$ cat config.mk
export PLATFORM = ihp-sg13g2
export DESIGN_NAME = buffered_router
export DESIGN_NICKNAME = d
export VERILOG_FILES = /design/src/rtl/buffered_router.sv
export SDC_FILE = /design/constraint.sdc
export NUM_CORES = 1
export LEC_CHECK = 0
export BUFFER_PORTS_ARGS = -buffer_cell sg13g2_buf_2
export CAP_MARGIN = 15
export CORE_MARGIN = 25
export CORE_UTILIZATION = 55
export CTS_CLUSTER_DIAMETER = 30
export DETAILED_ROUTE_END_ITERATION = 10
export PLACE_DENSITY = 0.78
export SLEW_MARGIN = 20
export SYNTH_ARGS = -nofsm -noshare
export SYNTH_HDL_FRONTEND = slang
export SYNTH_SLANG_ARGS = --single-unit
$ cat constraint.sdc
create_clock -name clk -period 1.9 [get_ports clk]
set_input_delay 0 -clock clk [delete_from_list [all_inputs] [get_ports clk]]
set_output_delay 0 -clock clk [all_outputs]
set_load 0.02 [all_outputs]
$ cat src/rtl/buffered_router.sv
// Buffered 1-to-N packet router: input FIFO feeding one-entry output registers per channel.
// The header (top bits) of the FIFO head selects the channel; the payload is the remaining low bits.
module buffered_router #(
  parameter int unsigned p_nbits    = 32,
  parameter int unsigned p_noutputs = 8,
  parameter int unsigned p_depth    = 4
) (
  input  logic                                        clk,
  input  logic                                        reset,
  input  logic                                        valid,
  input  logic [p_nbits-1:0]                          message_in,
  output logic                                        ready_out,
  output logic [p_noutputs-1:0]                       valid_out,
  input  logic [p_noutputs-1:0]                       ready,
  output logic [p_nbits-$clog2(p_noutputs)-1:0]       message_out [p_noutputs],
  output logic [$clog2(p_depth):0]                    occupancy
);

  localparam int unsigned HdrW = $clog2(p_noutputs);
  localparam int unsigned PayW = p_nbits - HdrW;
  localparam int unsigned PtrW = $clog2(p_depth);
  localparam int unsigned CntW = PtrW + 1;

  logic [p_nbits-1:0]    mem_q [p_depth];
  logic [p_nbits-1:0]    mem_d [p_depth];
  logic [PtrW-1:0]       wr_ptr_q, wr_ptr_d;
  logic [PtrW-1:0]       rd_ptr_q, rd_ptr_d;
  logic [CntW-1:0]       count_q, count_d;
  logic [p_noutputs-1:0] vld_q, vld_d;
  logic [PayW-1:0]       msg_q [p_noutputs];
  logic [PayW-1:0]       msg_d [p_noutputs];

  logic                  enq;
  logic                  deq;
  logic                  not_empty;
  logic [p_nbits-1:0]    head;
  logic [HdrW-1:0]       sel;

  // Readiness comes from the registered count only, so a dequeue while full cannot bypass.
  always_comb begin
    ready_out = (count_q != CntW'(p_depth));
    not_empty = (count_q != '0);
    enq       = valid && ready_out;
    head      = mem_q[rd_ptr_q];
    sel       = head[p_nbits-1 -: HdrW];
    deq       = not_empty && (!vld_q[sel] || ready[sel]);
  end

  always_comb begin
    mem_d = mem_q;
    if (enq) begin
      mem_d[wr_ptr_q] = message_in;
    end
    // Pointer width equals log2(depth), so the increment wraps modulo depth.
    wr_ptr_d = enq ? wr_ptr_q + 1'b1 : wr_ptr_q;
    rd_ptr_d = deq ? rd_ptr_q + 1'b1 : rd_ptr_q;
    unique case ({enq, deq})
      2'b10:   count_d = count_q + 1'b1;
      2'b01:   count_d = count_q - 1'b1;
      default: count_d = count_q;
    endcase
  end

  // A load takes priority over a drain: the new packet replaces a departing one.
  always_comb begin
    vld_d = vld_q;
    msg_d = msg_q;
    for (int unsigned i = 0; i < p_noutputs; i++) begin
      if (deq && (sel == HdrW'(i))) begin
        vld_d[i] = 1'b1;
        msg_d[i] = head[PayW-1:0];
      end else if (vld_q[i] && ready[i]) begin
        vld_d[i] = 1'b0;
      end
    end
  end

  always_ff @(posedge clk or negedge reset) begin
    if (!reset) begin
      wr_ptr_q <= '0;
      rd_ptr_q <= '0;
      count_q  <= '0;
      vld_q    <= '0;
      for (int unsigned i = 0; i < p_noutputs; i++) begin
        msg_q[i] <= '0;
      end
    end else begin
      wr_ptr_q <= wr_ptr_d;
      rd_ptr_q <= rd_ptr_d;
      count_q  <= count_d;
      vld_q    <= vld_d;
      msg_q    <= msg_d;
    end
  end

  // Storage needs no reset; the count alone decides which entries are live.
  always_ff @(posedge clk) begin
    mem_q <= mem_d;
  end

  assign valid_out   = vld_q;
  assign message_out = msg_q;
  assign occupancy   = count_q;

endmodule

* Yosys cells after proc, flatten, opt, wreduce, memory -nomap -nowiden
Cells that the tools add are included.
Storage, ports and cells: bits in registers 375, bits of input ports 43, output and inout bits 244, word-level logic and storage cells 102
Cells by class: bitwise operators 2, equal/unequal tests 10, reduce and logical (&&, ||, !) cells 32, mux-type cells 27, $add $sub $neg 4, magnitude comparators 4
Operators with widths (number):
- bitwise mux 128 bit | 1
- two-way mux 32 bit | 3
- binary-select mux 32 bit (select 2 bit) | 1
- demux 32 bit (select 2 bit) | 1
- logical AND 1 bit | 19
- two-way mux 1 bit | 18
- nonzero test 2 bit | 9
- == test 3 bit, second input constant | 4
- binary-select mux 1 bit (select 3 bit) | 2
- == test 3 x 2 -> 1 bit, second input constant | 2
- greater-or-equal comparator 3 bit, second input constant | 2
- inverter 2 -> 3 bit | 2
- one-hot mux 3 bit (2 select lines) | 1
- adder 2 x 1 -> 2 bit, second input constant | 2
- < comparator 3 x 4 -> 1 bit, second input constant | 1
- adder 3 x 1 -> 3 bit, second input constant | 1
- == test 3 x 1 -> 1 bit, second input constant | 1
- zero test 3 bit | 1
- < comparator 3 x 1 -> 1 bit, second input constant | 1
- inequality test 3 bit, second input constant | 1
- nonzero test 3 bit | 1
- subtractor 3 x 1 -> 3 bit, second input constant | 1
- == test 2 x 1 -> 1 bit, second input constant | 1
- == test 2 bit, second input constant | 1
- 2 further kinds | 2

* Longest topological paths before layout
depth in word-level cells 11, gate-level depth with buffers 13, depth with buffers taken out 6

* Worst setup path after synthesis
OpenSTA, ideal clock, no wires.
kind register -> register, start point reg rd_ptr_q[0], end point reg msg_q, in the netlist message_out[151], arrival time 1.478 ns, stages on the path, launching flop included 13, path buffers 6, data required time 1.778 ns, clock period less this slack 1.600 ns, setup time 0.122 ns, setup slack 0.300 ns, cell sequence dfrbpq_1 > buf_8 > mux4_1 > buf_4 > mux4_1 > a221oi_1 > buf_2 > nor2_2 > and2_1 > buf_4 > buf_16 > buf_16 > mux2_1
On the way: longest elaborated chain between the ends 10, elaborated cells on any way between the ends 13, classes of those cells 1 x eq/ne; 7 x mux; 1 x bitwise; 4 x reduce/logical
RTL lines:
- from (decl) | RTL line 27 | logic [PtrW-1:0] rd_ptr_q, rd_ptr_d;
- from (signal assigned) | RTL line 89 | rd_ptr_q <= rd_ptr_d;
- inverter 2 -> 3 bit (implied by the code) * | RTL line 44 | head = mem_q[rd_ptr_q];
- binary-select mux 32 bit (select 2 bit) * | RTL line 44
- two-way mux 32 bit (implied by the code) * (2 in a row) | RTL line 44
- binary-select mux 1 bit (select 3 bit) | RTL line 46 | deq = not_empty && (!vld_q[sel] || ready[sel]);
- two-way mux 1 bit (implied by the code) | RTL line 46
- zero test 1 bit | RTL line 46
- logical OR 1 bit | RTL line 46
- logical AND 1 bit | RTL line 46
- logical AND 1 bit | RTL line 69 | if (deq && (sel == HdrW'(i))) begin
- to (signal assigned) | RTL line 92 | msg_q <= msg_d;
- to (decl) | RTL line 30 | logic [PayW-1:0] msg_q [p_noutputs];
Mark *: on every way between the ends. The rest lies on a longest branch, timed or not. The select of a mux whose other input is x is not followed. A chain may end at the register's enable or synchronous reset.

* Worst setup path in the final report
start point reg rd_ptr_q[0], end point reg msg_q, in the netlist message_out[174]
Same word-level chain as after synthesis.

==> metrics.yaml <==
finalNetCount: 1587
fin_worst_skew_ns: 0.0108
finalSetupViolations: 0
clock-root-buffer: "buf_8"
gp_congestion: 0.580
fin_ws_ns: 0.141
cp-end-kind: "register"
taps: 0
power.total_mw: 42.4
leakage_nw: 1170
clk_latency_ns: 0.41
dpl_worst_slack_ns: 0.0935
cts_setup_buffers: 0
die_w_um: 276
report.final.slew_viol_count: 0
wirelength_mm: 61.1
ys_types: 30
crit_arrival_ns: 2.04
grt_pass1_wl_mm: 89.0
grt_max_degree: 17
die_h_um: 276
crit_required_ns: 2.18
yosysMostFrequentCell: "dfrbpq_1"
ys.warnings.count: 1
synthFlopType: "dfrbpq_1"
cts_tree: "built"
peakVddDrop_mv: 17.4
drtIter0Drc: 451
vias: 9567
start_util_pct: 55.8
yosysTopAreaCell: "dfrbpq_1"
start_kind: "register"
syn_to_final_growth_pct: 36.4
cts_sinks: 375
syn_avg_cell_area_um2: 29.5
cts.clk_slew.worst_paths_ns: 0.02
crit_type: "register to register"
placementRows: 59
drc: 0
min_period_ns: 1.76
post-synth-top-area-fraction_pct: 65.6
worst_slew_margin_rel_pct: 82.1
fin_tns_setup_ns: 0
synthTopCellsByArea: "dfrbpq_1, mux2_1, mux4_1"
drv_cap: 0
ys_seq_elements: 375
boundaryPins: 287
cts_buffers: 108
hold_viol_final: 0
dp_hpwl_mm: 44.6
rsz0062_at_grt: "false"
cts.path.max_buffers: 3
grt_usage_pct: 10.4
outcome: "finished, violations left"
overflow: 0
fanout_violations: 1
fmax_mhz: 569
wl_per_cell_um: 37.9
grt_pass1_vias: 10643
dieArea_mm2: 0.0760
synth_area_mm2: 0.0280
fin_util_pct: 76.1
pwr_density_cell_mw_per_mm2: 1110
diodes: 0
core-area_mm2: 0.0502
whs_ns: 0.153
crit_path_max_fanout: 8
tightest_slew_ns: 0.449
viasPerCell: 5.93
drt-pass1-iter-count: 4
layout-drive-gt1-share_pct: 30.2
hold_path.class: "input port to register"
synth_commonest_cells: "dfrbpq_1, mux2_1, buf_1"
htreeDepth: 4
ant_nets: 0
violations: "max-fanout violations"
yosysSeqAreaShare_pct: 65.6
finalCritPeriodShare_pct: 92.6
port_buffers: 286
syn_inst: 948
antenna_found_initial: 0
-- cells by family after synthesis --
group / after synthesis / synth area share, %
mux: 399 / 28.4
flops: 375 / 65.6
buf+inv: 95 / 3.31
simple gates: 61 / 1.98
compound gates: 13 / 0.493
xor+xnor: 4 / 0.207
other cells: 1 / 0.0259
-- stage by stage --
stage | area (µm²) | cells
after floorplan | 28900 | 1075
after global placement | 31600 | 1392
after detailed placement | 31600 | 1392
after CTS | 38200 | 1612
after global routing | 38200 | 1612
final | 38200 | 1612
-- layer usage --
metal	track usage, %	vias to the layer above	routed length, µm
Metal2	26.0	4568	32900
Metal5	0	-	0
Metal1	-	4856	-
Metal4	0.242	0	1660
Metal3	16.2	143	26600
-- critical path, cell delays in order (launching register included) --
cell and delay, ns:
dfrbpq_1 0.23, buf_2 0.18, mux4_1 0.28, inv_1 0.10, nand2_1 0.11, nor4_2 0.22, buf_8 0.15, buf_1 0.17
mux2_1 0.19
-- report_power, final --
group / total [mW] / switching (mW) / internal, mW
clock: 12.8 / 3.41 / 9.37
combinational: 11.9 / 5.91 / 5.97
sequential: 17.8 / 1.49 / 16.3
-- path summary, 6_finish.rpt --
path                                    startpoint                            to  slack (ns)  cells after the start
max in group asynchronous                    reset  message_out[114]$_DFFE_PN0P_        0.84                      5
setup reg to reg           rd_ptr_q[0]$_DFFE_PN0P_  message_out[174]$_DFFE_PN0P_        0.14                      8
hold reg to reg               mem_q[107]$_DFFE_PP_          mem_q[107]$_DFFE_PP_        0.31                      1
hold / removal                            ready[3]      valid_out[3]$_DFFE_PN0P_        0.15                      3
setup / recovery           rd_ptr_q[0]$_DFFE_PN0P_  message_out[174]$_DFFE_PN0P_        0.14                      8
min in group asynchronous                    reset  message_out[127]$_DFFE_PN0P_        0.24                      2
-- layout make-up --
class                           count  area [µm²]
Clock buffer                      130        5530
Clock inverter                     48         339
Fill cell                        1729       12000
Inverter                            5        27.2
Multi-Input combinational cell    477        8690
Sequential cell                   375       18400
Tie cell                          128         929
Timing Repair Buffer              449        4300
-- cells in the final DEF, fill, tap and decap left out, types with 12 or more instances in the layout --
cell type and count:
dfrbpq_1 375, mux2_1 364, buf_2 314, tiehi 128, buf_16 113, buf_1 84, dlygate4sd3_1 42, mux4_1 35
inv_1 24, inv_2 22, buf_8 20, nand2_1 12
-- registers in the layout (all words and copies together), names as in the netlist --
| register | count |
|---|---|
| valid_out | 8 |
| message_out | 232 |
| occupancy | 3 |
| wr_ptr_q | 2 |
| rd_ptr_q | 2 |
| mem_q | 128 |
-- what timing repair did --
action	4_1_cts	5_1_grt
hold endpoints to repair	140	0
resized for setup	0	1
setup endpoints to repair	0	10
hold buffers	42	0
Note: power is estimated with default switching activity, not from simulation.
